File: config.mk
export PLATFORM = ihp-sg13g2
export DESIGN_NAME = regfile_wb_sched
export DESIGN_NICKNAME = d
export VERILOG_FILES = /design/src/rtl/regfile_wb_sched_pkg.sv /design/src/rtl/regfile_wb_sched_clear_seq.sv /design/src/rtl/regfile_wb_sched.sv
export SDC_FILE = /design/constraint.sdc
export NUM_CORES = 1
export LEC_CHECK = 0
export BUFFER_PORTS_ARGS = -buffer_cell sg13g2_buf_2
export CORE_MARGIN = 35
export CORE_UTILIZATION = 57
export DETAILED_ROUTE_END_ITERATION = 10
export HOLD_SLACK_MARGIN = 0.12
export MAX_ROUTING_LAYER = Metal4
export PLACE_DENSITY = 0.92
export SYNTH_ARGS = -nofsm -noshare
export SYNTH_HDL_FRONTEND = slang
export SYNTH_SLANG_ARGS = --single-unit
File: constraint.sdc
create_clock -name clk -period 3.64 [get_ports clk]
set_input_delay 0.728 -clock clk [delete_from_list [all_inputs] [get_ports clk]]
set_output_delay 0.728 -clock clk [all_outputs]
set_load 0.03 [all_outputs]
File: src/rtl/regfile_wb_sched_pkg.sv
// Shared types and constants for the register-file write-back scheduler.
package rf_sched_pkg;

  localparam int RF_DEPTH        = 32;
  localparam int RF_BANKS        = 2;
  localparam int RF_SWEEP_CYCLES = 16;
  localparam int RF_AW           = 5;
  localparam int RF_WIDTH        = 32;

  typedef struct packed {
    logic [RF_AW-1:0]    addr;
    logic [RF_WIDTH-1:0] data;
  } wb_req_t;

  typedef enum logic [1:0] {
    INIT = 2'd0,
    RUN  = 2'd1,
    HOLD = 2'd2
  } sched_state_e;

  // A write to r0 is swallowed when zero-register dropping is enabled.
  function automatic logic wr_dropped(input logic zero_drop, input logic [RF_AW-1:0] addr);
    return zero_drop && (addr == 5'd0);
  endfunction

endpackage

File: src/rtl/regfile_wb_sched_clear_seq.sv
// Post-reset clear-sweep counter; present only with REGFILE_WB_SCHED_CLEAR_SWEEP_EN.
`ifdef REGFILE_WB_SCHED_CLEAR_SWEEP_EN
module rf_clear_seq
  import rf_sched_pkg::*;
(
  input  logic       clk,
  input  logic       rst_n,
  input  logic       en_i,
  output logic [3:0] cnt_o,
  output logic       last_o,
  output logic       done_o
);

  logic [3:0] cnt_q, cnt_d;
  logic       done_q, done_d;

  always_comb begin
    cnt_d  = cnt_q;
    done_d = done_q;
    if (en_i && !done_q) begin
      cnt_d = cnt_q + 4'd1;
      if (cnt_q == 4'(RF_SWEEP_CYCLES - 1)) begin
        done_d = 1'b1;
      end else begin
        done_d = 1'b0;
      end
    end else begin
      cnt_d  = cnt_q;
      done_d = done_q;
    end
  end

  always_ff @(posedge clk or negedge rst_n) begin
    if (!rst_n) begin
      cnt_q  <= 4'd0;
      done_q <= 1'b0;
    end else begin
      cnt_q  <= cnt_d;
      done_q <= done_d;
    end
  end

  assign cnt_o  = cnt_q;
  assign last_o = (cnt_q == 4'(RF_SWEEP_CYCLES - 1));
  assign done_o = done_q;

endmodule
`endif

File: src/rtl/regfile_wb_sched.sv
// Write-back scheduler for a 2-bank register file: splits bank conflicts, merges same-address pairs.
// Optional clear sweep after reset is enabled by REGFILE_WB_SCHED_CLEAR_SWEEP_EN.
module regfile_wb_sched
  import rf_sched_pkg::*;
#(
  parameter int WIDTH         = 32,
  parameter bit ZERO_REG_DROP = 1'b1
) (
  input  logic             clk,
  input  logic             rst_n,
  input  logic             wb0_valid_i,
  output logic             wb0_ready_o,
  input  logic [4:0]       wb0_addr_i,
  input  logic [WIDTH-1:0] wb0_data_i,
  input  logic             wb1_valid_i,
  output logic             wb1_ready_o,
  input  logic [4:0]       wb1_addr_i,
  input  logic [WIDTH-1:0] wb1_data_i,
  output logic             rf_we0_o,
  output logic             rf_we1_o,
  output logic [4:0]       rf_wa0_o,
  output logic [4:0]       rf_wa1_o,
  output logic [WIDTH-1:0] rf_wd0_o,
  output logic [WIDTH-1:0] rf_wd1_o,
  output logic             hold_valid_o,
  output logic [4:0]       hold_addr_o,
  output logic             init_done_o
);

  sched_state_e     state_q, state_d;
  logic             we0_q, we0_d, we1_q, we1_d;
  logic [4:0]       wa0_q, wa0_d, wa1_q, wa1_d;
  logic [WIDTH-1:0] wd0_q, wd0_d, wd1_q, wd1_d;
  logic             hold_valid_q, hold_valid_d;
  logic [4:0]       hold_addr_q, hold_addr_d;
  logic [WIDTH-1:0] hold_data_q, hold_data_d;

  logic acc0_s, acc1_s, drop0_s, drop1_s, same_addr_s, same_bank_s, split_s;

`ifdef REGFILE_WB_SCHED_CLEAR_SWEEP_EN
  localparam sched_state_e RESET_STATE = INIT;
  logic [3:0] sweep_cnt_s;
  logic       sweep_last_s;
  logic       sweep_done_s;

  rf_clear_seq u_clear_seq (
    .clk    (clk),
    .rst_n  (rst_n),
    .en_i   (state_q == INIT),
    .cnt_o  (sweep_cnt_s),
    .last_o (sweep_last_s),
    .done_o (sweep_done_s)
  );

  assign init_done_o = sweep_done_s;
`else
  localparam sched_state_e RESET_STATE = RUN;
  assign init_done_o = 1'b1;
`endif

  assign wb0_ready_o = (state_q == RUN);
  assign wb1_ready_o = (state_q == RUN);

  assign acc0_s      = wb0_valid_i && (state_q == RUN);
  assign acc1_s      = wb1_valid_i && (state_q == RUN);
  assign drop0_s     = wr_dropped(ZERO_REG_DROP, wb0_addr_i);
  assign drop1_s     = wr_dropped(ZERO_REG_DROP, wb1_addr_i);
  assign same_addr_s = (wb0_addr_i == wb1_addr_i);
  assign same_bank_s = (wb0_addr_i[0] == wb1_addr_i[0]);
  // A dropped r0 write from wb0 frees port 0, so no deferral is needed.
  assign split_s     = acc0_s && acc1_s && same_bank_s && !same_addr_s && !drop0_s;

  always_comb begin
    state_d = state_q;
    case (state_q)
      INIT: begin
`ifdef REGFILE_WB_SCHED_CLEAR_SWEEP_EN
        if (sweep_last_s) begin
          state_d = RUN;
        end else begin
          state_d = INIT;
        end
`else
        state_d = RUN;
`endif
      end
      RUN: begin
        if (split_s) begin
          state_d = HOLD;
        end else begin
          state_d = RUN;
        end
      end
      HOLD:    state_d = RUN;
      default: state_d = RESET_STATE;
    endcase
  end

  always_comb begin
    we0_d        = 1'b0;
    we1_d        = 1'b0;
    wa0_d        = wa0_q;
    wa1_d        = wa1_q;
    wd0_d        = wd0_q;
    wd1_d        = wd1_q;
    hold_valid_d = 1'b0;
    hold_addr_d  = hold_addr_q;
    hold_data_d  = hold_data_q;
    case (state_q)
      INIT: begin
`ifdef REGFILE_WB_SCHED_CLEAR_SWEEP_EN
        we0_d = 1'b1;
        wa0_d = {sweep_cnt_s, 1'b0};
        wd0_d = {WIDTH{1'b0}};
        we1_d = 1'b1;
        wa1_d = {sweep_cnt_s, 1'b1};
        wd1_d = {WIDTH{1'b0}};
`endif
      end
      RUN: begin
        if (acc0_s && acc1_s) begin
          if (same_addr_s || (same_bank_s && drop0_s)) begin
            we0_d = !drop1_s;
            wa0_d = wb1_addr_i;
            wd0_d = wb1_data_i;
          end else if (!same_bank_s) begin
            we0_d = !drop0_s;
            wa0_d = wb0_addr_i;
            wd0_d = wb0_data_i;
            we1_d = !drop1_s;
            wa1_d = wb1_addr_i;
            wd1_d = wb1_data_i;
          end else begin
            we0_d        = 1'b1;
            wa0_d        = wb0_addr_i;
            wd0_d        = wb0_data_i;
            hold_valid_d = 1'b1;
            hold_addr_d  = wb1_addr_i;
            hold_data_d  = wb1_data_i;
          end
        end else if (acc0_s) begin
          we0_d = !drop0_s;
          wa0_d = wb0_addr_i;
          wd0_d = wb0_data_i;
        end else if (acc1_s) begin
          we0_d = !drop1_s;
          wa0_d = wb1_addr_i;
          wd0_d = wb1_data_i;
        end else begin
          we0_d = 1'b0;
        end
      end
      HOLD: begin
        we0_d = !wr_dropped(ZERO_REG_DROP, hold_addr_q);
        wa0_d = hold_addr_q;
        wd0_d = hold_data_q;
      end
      default: begin
        we0_d = 1'b0;
      end
    endcase
  end

  always_ff @(posedge clk or negedge rst_n) begin
    if (!rst_n) begin
      state_q      <= RESET_STATE;
      we0_q        <= 1'b0;
      we1_q        <= 1'b0;
      wa0_q        <= 5'd0;
      wa1_q        <= 5'd0;
      wd0_q        <= {WIDTH{1'b0}};
      wd1_q        <= {WIDTH{1'b0}};
      hold_valid_q <= 1'b0;
      hold_addr_q  <= 5'd0;
      hold_data_q  <= {WIDTH{1'b0}};
    end else begin
      state_q      <= state_d;
      we0_q        <= we0_d;
      we1_q        <= we1_d;
      wa0_q        <= wa0_d;
      wa1_q        <= wa1_d;
      wd0_q        <= wd0_d;
      wd1_q        <= wd1_d;
      hold_valid_q <= hold_valid_d;
      hold_addr_q  <= hold_addr_d;
      hold_data_q  <= hold_data_d;
    end
  end

  assign rf_we0_o     = we0_q;
  assign rf_we1_o     = we1_q;
  assign rf_wa0_o     = wa0_q;
  assign rf_wa1_o     = wa1_q;
  assign rf_wd0_o     = wd0_q;
  assign rf_wd1_o     = wd1_q;
  assign hold_valid_o = hold_valid_q;
  assign hold_addr_o  = hold_addr_q;

endmodule

# Yosys cells after proc, flatten, opt, wreduce, memory -nomap -nowiden
# Index checks and enable logic that the tools add are counted.
# W data, S select, Z words.
[classes]
reduce_logical = 19
mux = 26
n_eq_ne = 5
n_bitwise = 2
[ops]
columns = ["op", "n"]
rows = [
  ["$mux W32", 4],
  ["$pmux W32 S2", 1],
  ["$mux W5", 4],
  ["$logic_not A5 Y1", 3],
  ["$mux W1", 13],
  ["$pmux W5 S2", 1],
  ["$reduce_and A4 Y1", 2],
  ["$logic_and A1 B1 Y1", 7],
  ["$eq A5 B5 Y1", 1],
  ["$logic_not A1 Y1", 4],
  ["$mux W2", 2],
  ["$ne A4 B1 Y1 const B", 1],
  ["$eq A2 B1 Y1 const B", 1],
  ["$eq A2 B2 Y1 const B", 1],
  ["$not A1 Y1", 2],
  ["$pmux W1 S2", 1],
  ["$reduce_and A2 Y1", 1],
  ["$reduce_bool A2 Y1", 1],
  ["$eq A1 B1 Y1", 1],
  ["$logic_or A1 B1 Y1", 1],
]
[totals]
in_bits = 78
wordCells = 62
ff_bits = 116
out_inout_bits = 85

# Depth between registers and ports, before layout
# Gate-level depths: netlist of the first run.
[depth]
depth_word = 8
mapped_depth = 8
ltp_nobuf = 5

# Worst setup path after synthesis of the first run
# No wires, ideal clock.
[synth_path]
path_type = "input -> register"
start = "in wb0_addr_i[3]"
end = "reg wd0_q[14] (netlist: rf_wd0_o[14])"
stages = 7
n_path_buf = 2
arrival_ns = 1.588
required_ns = 3.515
setup_time_ns = 0.125
setup_slack_ns = 1.927
path_cell_list = "xor2_1 > nor4_2 > a221oi_1 > buf_8 > buf_16 > a221oi_1 > a21oi_1"
[synth_via]
elab_chain_cells = 6
word_cells_on_any_way = 7
classes_between = "eq/ne: 1; mux: 3; reduce/logical: 3"
[synth_lines]
columns = ["item", "line_no", "text"]
rows = [
  ["from (decl)", "regfile_wb_sched.sv:13", "input logic [4:0] wb0_addr_i,"],
  ["$logic_not A5 Y1", "regfile_wb_sched_pkg.sv:23", "return zero_drop && (addr == 5'd0);"],
  ["$logic_and A1 B1 Y1", "regfile_wb_sched.sv:122", "if (same_addr_s || (same_bank_s && drop0_s)) begin"],
  ["$logic_or A1 B1 Y1 *", "regfile_wb_sched.sv:122", ""],
  ["$mux W32 *", "regfile_wb_sched.sv:122", ""],
  ["$mux W32 *", "regfile_wb_sched.sv:121", "if (acc0_s && acc1_s) begin"],
  ["$pmux W32 S2 *", "regfile_wb_sched.sv:109", "case (state_q)"],
  ["to (signal assigned)", "regfile_wb_sched.sv:171", "wd0_q <= {WIDTH{1'b0}};"],
  ["to (signal assigned)", "regfile_wb_sched.sv:182", "wd0_q <= wd0_d;"],
  ["to (decl)", "regfile_wb_sched.sv:33", "logic [WIDTH-1:0] wd0_q, wd0_d, wd1_q, wd1_d;"],
]
# Every way passes the cells marked *; elsewhere a longest branch is shown, timed or not.
# A chain may end at the register's enable or synchronous reset.

# Worst setup path after layout of the first run
[layout_path]
start = "in wb1_addr_i[0]"
end = "reg wd0_q[23] (netlist: rf_wd0_o[23])"
[layout_via]
elab_chain_cells = 6
word_cells_on_any_way = 7
classes_between = "eq/ne: 2; mux: 3; reduce/logical: 2"
[layout_lines]
columns = ["item", "line_no", "text"]
rows = [
  ["from (decl)", "regfile_wb_sched.sv:17", "input logic [4:0] wb1_addr_i,"],
  ["parallel branches: the longest is 2 deep, another holds $eq A5 B5 Y1", "n/a", ""],
  ["$logic_or A1 B1 Y1 *", "regfile_wb_sched.sv:122", ""],
  ["$mux W32 *", "regfile_wb_sched.sv:122", ""],
  ["$mux W32 *", "regfile_wb_sched.sv:121", ""],
  ["$pmux W32 S2 *", "regfile_wb_sched.sv:109", ""],
]
# Mark *: on every way between the ends.

==> results of run 1 <==
## path summary, 6_finish.rpt
kind,end,slack [ps],cells past startpoint
max in group asynchronous,rf_wd0_o[10],2280,4
worst min register to register,rf_wa1_o[0],290,2
worst max register to register,hold_data_q[6],1670,6
worst min-delay path,rf_wa1_o[0],290,2
worst max-delay path,rf_wd0_o[23],1610,8
min in group asynchronous,hold_data_q[23],560,1
## layer usage
| metal | vias to the layer above | part of all wire, % |
|---|---|---|
| Metal1 | 2146 | - |
| Metal2 | 2169 | 54 |
| Metal3 | 198 | 42 |
| Metal5 | - | 0 |
| Metal4 | 0 | 4.5 |
## layout make-up
type | instances | area [um^2]
sequential | 115 | 5630
fill | 661 | 4280
multi-input combinational | 277 | 3370
timing repair buffer | 215 | 1850
clock buffer | 49 | 856
clock inverter | 13 | 70.8
inverter | 7 | 38.1
tie | 1 | 7.26
## power breakdown
part           switching, uW  internal (uW)
registers                126           2110
clock network            389            662
logic                    445            336
## kinds of logic (layout without fill, tap and decap cells)
logic type / Yosys count / in the layout / synth area share (%)
AO/OA/AOI/OAI: 119 / 119 / 12.8
XOR/XNOR: 6 / 6 / 0.910
buffers and inverters: 42 / 284 / 5.88
AND/OR/NAND/NOR: 80 / 80 / 7.81
multiplexers: 72 / 72 / 13.7
other: 1 / 1 / 0.0759
flip-flops: 115 / 115 / 58.9
## worst reg2reg max path: stages, from the launching register on
cell,delay (ps)
dfrbpq_1,200
nor2_2,150
nand3_1,230
nor4_2,530
buf_2,280
buf_1,250
mux2_1,230
## state kept, by name (all words and copies together), names as in the netlist, 5 cells and up
signal       flops
rf_wa1_o         5
hold_addr_o      5
hold_data_q     32
rf_wa0_o         5
rf_wd0_o        32
rf_wd1_o        32
## cell usage in the layout (no fill, tap or decap)
master and count:
buf_2 162, dfrbpq_1 115, mux2_1 72, buf_1 53, o21ai_1 40, a21oi_1 38, nand2b_1 36, buf_4 33
a22oi_1 21, inv_1 20, nor2b_1 20, a221oi_1 19, buf_8 16, xor2_1 5, nor2_1 5, nand3_1 3
nor4_1 3, and2_1 3, nand2_1 3, nor4_2 2, nor3_1 2, nor2_2 1, xnor2_1 1, or3_1 1
a21o_1 1, or2_1 1, tiehi 1
## stage by stage
step	setup slack, ps	hold slack, ps	utilization (%)	area (um^2)	std cells
finish	1610	289	73.4	11800	677
global route	1480	305	73.4	11800	677
CTS	1620	292	73.4	11800	677
detailed placement	1200	282	67.7	10900	615
global placement	1320	272	67.7	10900	615
floorplan	1930	297	-	9570	435
==> metrics, run 1 <==
register area share after synthesis=58.9%; Die Ht=200 um; #FFs+latches synth=115; Worst Path Class, Setup=in2reg; worst slew pin tran=692 ps; post-synth top area share=58.9%; vias in the first global route=4610; Starting Density=59.4%; final setup vio count=0; Critical Path Fanout Max=8; Pwr per Cell Area=344 nW/um^2; IO Pins=163; top-count cell post-synth=dfrbpq_1; Remaining DRCs=0; Reg clk slew, reported paths=30 ps; outcome=finished with violations; Metal3 GRT Util=11.9%; wire length on Metal4=1110 um; largest net degree at the start of global routing=17; Max-Cap Viols=0; Pre-antenna DRT Iters=4; Static Leak=0.362 uW; Max IR drop VDD=4.41 mV; Num CTS Buffers=49; crit end category=flip-flop; Synth area leader=dfrbpq_1; CP startpoint kind=input port; Die Width=200 um; NumNets Final=744; Tcrit/Tclk final=55.8%; top_reg_cell synth=dfrbpq_1; clock root buffer=buf_4; fmax=0.492 GHz; Cell Chain, Critical Path=buf_2 > xor2_1 > nor2_1 > a221oi_1 > buf_1 > buf_1 > a221oi_1 > a21oi_1; crit-path max cell delay=580 ps; Final ANT Viol Nets=0; Pwr Total=4070 uW; RSZ-0062 raised after global routing=false; Metal2 usage=21.8%; hold wc startpoint=rf_wa1_o[0]; post-DR wirelength/cell=36.7 um; setup repair bufs after CTS=0; Area contributors post-synth=dfrbpq_1 59%, mux2_1 14%, o21ai_1 3.8%; grt ovf=0; detailed-route via count=4513; busiest layer in global routing=Metal2; Syn-to-layout area delta=23.6%; most frequent cells after synthesis=115 x dfrbpq_1, 72 x mux2_1, 40 x o21ai_1; H-Tree Depth=5; CP top delay family=compound AO/OA/AOI/OAI gates; gpl congestion=0.717; Metal2 wire length=13300 um; IO buf count=161; Rows=33; Via density=6.67; Synth warnings=1; post-cts hold buffer count=0; # clock sinks=115; first-pass GRT wire length=36200 um; Mapped Area=9570 um^2; # diodes=0; max-fanout violation count=1; TritonCTS clock tree=done; post-CTS sizing=0; Netlist cell types=28; HPWL Detailed=19200 um; Metal3 WL=10400 um; Mapped Cells=435; GRT Util Overall=11.4%; failing checks=fanout limit; Hold WC Path Type=reg2reg; clock buffer depth=3; num tapcells=0; Slew headroom=72.4%; Clk Latency, worst-skew pair=420 ps; syn_area_per_cell=22.0 um^2; Crit-path slowest cell=a221oi_1; number of DRC markers in iteration 0=263; min Tclk post-route=2030 ps; worst r2r src=hold_valid_o; Req. time, crit path=3920 ps; Critical Path Start=wb1_addr_i[0]; Syn Nets=513; worst path bufs/invs=3; setup_tns=0 ps; critical path data arrival time=2310 ps; total wire length=24800 um; Final Hold Fails=0; Die ar.=39800 um^2; initial antenna violation count=0; Max Slew Vio Count=0; skew final=9.10 ps; share of cells above drive strength 1=31.6%; Metal4 Track Usage GR=0.188%; Core ar.=16100 um^2
(Power assumes the default switching activity.)
==> inputs of run 2 (changes only) <==
Settings changed: CORE_UTILIZATION 57 to 53, PLACE_DENSITY 0.92 to 0.86.
Clock period 3.64 ns to 1.9 ns, I/O delays scaled along.
==> metrics, run 2 (synthesis results as in run 1) <==
Max-Cap Viols=0 (unchanged); Core ar.=17200 um^2 (+6.9%); Hold WC Path Type=in2reg; skew final=9.85 ps (+0.756 ps); Syn-to-layout area delta=25.0%; CP startpoint kind=flip-flop; Die Width=204 um (+2.4%); Critical Path Start=hold_valid_o; final setup vio count=0 (unchanged); NumNets Final=758 (+1.9%); Metal2 wire length=13200 um (-0.43%); WP depth=6 (-2); clock root buffer=buf_4; # diodes=0 (unchanged); IO Pins=163 (unchanged); crit end category=flip-flop; HPWL Detailed=19400 um (+1.3%); wire length on Metal4=415 um (-63%); Reg clk slew, reported paths=40 ps (about the same); Crit-path slowest cell=nor2b_1; Pre-antenna DRT Iters=4 (unchanged); hold wc startpoint=wb1_data_i[31]; worst slew pin tran=370 ps (-322 ps); Die ar.=41800 um^2 (+4.9%); Worst Path Class, Setup=reg2reg; TritonCTS clock tree=done; Clk Latency, worst-skew pair=420 ps (about the same); first-pass GRT wire length=35800 um (-1.3%); Rows=34 (+3.0%); Max Slew Vio Count=0 (unchanged); Reg2Reg Depth=6 (unchanged); # fillers=784 (+19%); IO buf count=161 (unchanged); share of cells above drive strength 1=32.0% (+0.37 points); Num CTS Buffers=49 (unchanged); max-fanout violation count=1 (unchanged); Req. time, crit path=2200 ps (-1720 ps); crit-path max cell delay=340 ps (-240 ps); Tcrit/Tclk final=80.6%; largest net degree at the start of global routing=17 (unchanged); failing checks=fanout limit; worst r2r src=hold_valid_o; Final ANT Viol Nets=0 (unchanged); CP top delay family=simple AND/OR/NAND/NOR gates; min Tclk post-route=1530 ps; Remaining DRCs=0 (unchanged); # clock sinks=115 (unchanged); Starting Density=55.6% (-3.8 points); setup repair bufs after CTS=0 (unchanged); detailed-route via count=4273 (-5.3%); Critical Path Fanout Max=8 (unchanged); Cell Chain, Critical Path=nor2_2 > nor2b_1 > nor2_1 > buf_1 > a221oi_1 > a21oi_1; H-Tree Depth=5 (unchanged); post-layout util=69.5% (-3.9 points); clock buffer depth=3 (unchanged); fmax=0.653 GHz; GRT Util Overall=10.5% (-0.83 points); worst path bufs/invs=1 (-2); Worst Setup EP=rf_wd0_o[24]; total wire length=24300 um (-2.2%); uppermost layer routed=Metal4; Static Leak=0.417 uW (+15%); Pwr per Cell Area=653 nW/um^2 (+90%); Via density=6.18 (-7.2%); Reg-to-Reg End=rf_wd0_o[24]; setup_tns=0 ps (unchanged); Max IR drop VDD=7.15 mV (+62%); num tapcells=0 (unchanged); grt ovf=0 (unchanged); outcome=finished with violations; gpl congestion=0.737 (+2.8%); number of DRC markers in iteration 0=288 (+9.5%); Pwr Total=7810 uW (+92%); Slew headroom=85.2% (+13 points); Worst R2R Setup Slack=370 ps (-1300 ps); post-DR wirelength/cell=35.2 um (-4.2%); initial antenna violation count=0 (unchanged); vias in the first global route=4577 (-0.72%); Die Ht=204 um (+2.4%); commonest cells after routing, fill and taps aside=167 x buf_2, 115 x dfrbpq_1, 72 x mux2_1; Final Hold Fails=0 (unchanged); critical path data arrival time=1830 ps (-480 ps); Metal3 WL=10600 um (+2.0%); RSZ-0062 raised after global routing=false; commonest non-fill, non-tap cell in the layout=buf_2
-- run 2: changes by cell type in the layout (fill, tap and decap cells not counted), sizes merged --
cell,change
buf,+13
dlygate4sd3,+1
-- run 2: how the worst min path moves through the flow --
stage / to / slack (ps) / depth (start not counted)
final: rf_wd0_o[31] / 150 / 3
after global routing: rf_wd0_o[6] / 120 / 3
after CTS: rf_wd0_o[31] / 130 / 3
after detailed placement: rf_wa0_o[0] / 300 / 2
after global placement: rf_wa1_o[0] / 280 / 2
after floorplan: hold_data_q[26] / 300 / 1
-- run 2: tightest hold or removal path: stages --
cell	delay, ps
buf_2	70
nand2b_1	40
a21oi_1	60
-- run 2: per-stage QoR --
step | cell area [um^2] | setup WS [ps] | instances | hold slack, ps
2_1_floorplan | 9570 | 535 | 435 | 297
3_3_place_gp | 11000 | 295 | 628 | 281
3_5_place_dp | 11000 | 171 | 628 | 304
4_1_cts | 11900 | 365 | 690 | 131
5_1_grt | 12000 | 213 | 691 | 121
6_report | 12000 | 369 | 691 | 153
-- run 2: cell type report --
class	instances	area (um^2)	share of cell area, %
Sequential cell	115	5630	47.1
Multi-Input combinational cell	277	3370	28.1
Timing Repair Buffer	229	1990	16.6
Clock buffer	49	856	7.16
Clock inverter	13	70.8	0.592
Inverter	7	38.1	0.319
Tie cell	1	7.26	0.0607
-- run 2: routing by layer --
layer / track usage (%) / up-vias
Metal1: - / 2161
Metal2: 19.1 / 2022
Metal3: 12.1 / 90
Metal4: 0 / 0
Metal5: - / -
-- run 2: timing repair --
item	CTS	global route
hold buffers	0	1
gates resized for setup	0	0
hold endpoints to repair	0	1
-- run 2: report_power, final --
group / switching, uW / internal (uW)
sequential: 235 / 4040
clock: 756 / 1270
combinational: 852 / 654
total: 1840 / 5970
==> inputs of run 3 (changes only) <==
Settings changed: ABC_AREA set to 1.
Clock period 1.9 ns to 1.5 ns, I/O delays scaled along.
==> metrics, run 3 <==
Mapped Area=9640 um^2 (+0.74%); Final ANT Viol Nets=0 (unchanged); outcome=finished with violations; RSZ-0062 raised after global routing=true; wire length on Metal4=1490 um (+260%); Max Slew Vio Count=0 (unchanged); Synth area leader=dfrbpq_1; Max IR drop VDD=6.99 mV (-2.3%); Worst R2R Setup Slack=140 ps (-230 ps); Cell Chain, Critical Path=dlygate4sd3_1 > buf_2 > xnor2_1 > nor2b_1 > nand2_2 > o21ai_1 > nand2_2 > nand2_2 > inv_4 > buf_2 > nand2_1 > nand3_1; CP most frequent cell=nand2_2; failing checks=fanout limit; # diodes=0 (unchanged); Via density=6.01 (-2.9%); Netlist cell types=26 (-7.1%); first-pass GRT wire length=42200 um (+18%); clock buffer depth=3 (unchanged); Placement Setup Slack=-21.1 ps (-192 ps); Clk Latency, worst-skew pair=420 ps (about the same); crit-path max cell delay=370 ps (+30 ps); worst slew pin tran=231 ps (-139 ps); Pwr per Cell Area=737 nW/um^2 (+13%); Tcrit/Tclk final=97.9%; max-fanout violation count=1 (unchanged); worst r2r src=hold_valid_o; commonest non-fill, non-tap cell in the layout=buf_2; fmax=0.681 GHz; most frequent cells after synthesis=132 x nand2_1, 115 x dfrbpq_1, 73 x nand3_1; Worst Path Class, Setup=in2reg; Reg clk slew, reported paths=40 ps (about the same); total wire length=28600 um (+18%); Final Hold Fails=0 (unchanged); Metal3 WL=12600 um (+19%); crit end category=flip-flop; post-layout util=76.9% (+7.5 points); Pwr Total=9800 uW (+26%); HPWL Detailed=21100 um (+8.4%); Syn Nets=642 (+25%); H-Tree Depth=5 (unchanged); Metal2 wire length=14500 um (+9.5%); register area share after synthesis=58.4% (-0.43 points); Worst Setup EP=rf_wd0_o[11]; TritonCTS clock tree=done; setup_tns=0 ps (unchanged); Syn-to-layout area delta=37.9%; Rows=34 (unchanged); Req. time, crit path=1770 ps (-430 ps); initial antenna violation count=0 (unchanged); skew final=12.5 ps (+2.67 ps); Synth warnings=1 (unchanged); Critical Path Fanout Max=8 (unchanged); Reg2Reg Depth=9 (+3); Slew headroom=90.8% (+5.6 points); # clock sinks=115 (unchanged); Area contributors post-synth=dfrbpq_1 58%, nand2_1 9.9%, nand3_1 6.9%; #FFs+latches synth=115 (unchanged); Static Leak=0.361 uW (-13%); Crit-path slowest cell=dlygate4sd3_1; detailed-route via count=5382 (+26%); Num CTS Buffers=49 (unchanged); CP startpoint kind=input port; gpl congestion=0.737 (about the same); Die ar.=42000 um^2 (+0.49%); share of cells above drive strength 1=27.6% (-4.4 points); Starting Density=55.8% (+0.21 points); Remaining DRCs=0 (unchanged); num tapcells=0 (unchanged); grt ovf=0 (unchanged); post-DR wirelength/cell=31.9 um (-9.1%); commonest cells after routing, fill and taps aside=178 x buf_2, 130 x nand2_1, 115 x dfrbpq_1; NumNets Final=963 (+27%); Mapped Cells=564 (+30%); GRT Util Overall=12.3% (+1.7 points); IO Pins=163 (unchanged); Max-Cap Viols=0 (unchanged); top_reg_cell synth=dfrbpq_1; top-count cell post-synth=nand2_1; syn_area_per_cell=17.1 um^2 (-22%); vias in the first global route=5519 (+21%); Inst Count DP=779 (+24%); Die Ht=205 um (+0.24%); IO buf count=161 (unchanged); Hold WC Path Type=in2reg; Core ar.=17300 um^2 (+0.36%); clock root buffer=buf_4; Reg-to-Reg End=hold_data_q[17]; number of DRC markers in iteration 0=329 (+14%); final setup margin=31.5 ps (-338 ps); largest net degree at the start of global routing=17 (unchanged); Pre-antenna DRT Iters=4 (unchanged); final setup vio count=0 (unchanged); min Tclk post-route=1470 ps; Post-Layout Cell Count=896 (+30%); Die Width=205 um (+0.24%); post-synth top area share=58.4% (-0.43 points); Critical Path Start=wb0_addr_i[4]; critical path data arrival time=1740 ps (-90 ps)
-- run 3: worst min-delay path by stage --
stage                     slack (ps)            from  cells after the start              to
final                            170   wb0_data_i[5]                      5     rf_wd0_o[5]
after global routing             140  wb0_data_i[21]                      5    rf_wd0_o[21]
after CTS                        150   wb0_data_i[5]                      5     rf_wd0_o[5]
after detailed placement         290     rf_wa1_o[1]                      2     rf_wa1_o[1]
after global placement           280    rf_wd1_o[17]                      2    rf_wd1_o[17]
after floorplan                  280  hold_data_q[0]                      2  hold_data_q[0]
-- run 3: stage by stage --
| step | hold slack [ps] | cell area (um^2) |
|---|---|---|
| floorplan | 279 | 9640 |
| global placement | 278 | 11400 |
| detailed placement | 286 | 11400 |
| CTS | 154 | 13300 |
| global route | 143 | 13300 |
| finish | 167 | 13300 |
-- run 3: power by group --
part           switching (uW)  internal (uW)
logic                    1190            737
registers                 248           5050
clock network             970           1610
total                    2410           7390
-- run 3: logic make-up after synthesis --
group	Yosys count	share of synthesized area [%]
multiplexers	18	3.39
other	1	0.0753
buffers and inverters	82	7.40
XOR/XNOR	5	0.753
flip-flops	115	58.4
AND/OR/NAND/NOR	246	20.5
AO/OA/AOI/OAI	97	9.48
-- run 3: repair_timing --
action | CTS | global route
setup buffers | 0 | 3
endpoints found under the setup margin | 0 | 32
hold buffers | 55 | 0
endpoints found under the hold margin | 91 | 0
gates resized for setup | 0 | 12
-- run 3: per-layer routing --
layer / up-vias / track usage (%) / part of all wire [%]
Metal5: - / - / 0
Metal1: 2620 / - / -
Metal3: 241 / 14.0 / 44
Metal4: 0 / 0.330 / 5.2
Metal2: 2521 / 22.0 / 51
-- run 3: area by class of cell --
cell class                 instances  area (um^2)
timing repair buffer             308         3180
sequential                       115         5630
fill                             716         3980
clock buffer                      49          856
multi-input combinational        366         3290
inverter                          44          247
tie                                1         7.26
clock inverter                    13         70.8
-- run 3: critical path, delay by kind of cell --
kind | cells | cell delay, ps
xor gates and xnor gates | 1 | 90
and+or+nand+nor | 6 | 600
buffers and inverters | 4 | 680
AOI/OAI and AO/OA | 1 | 60
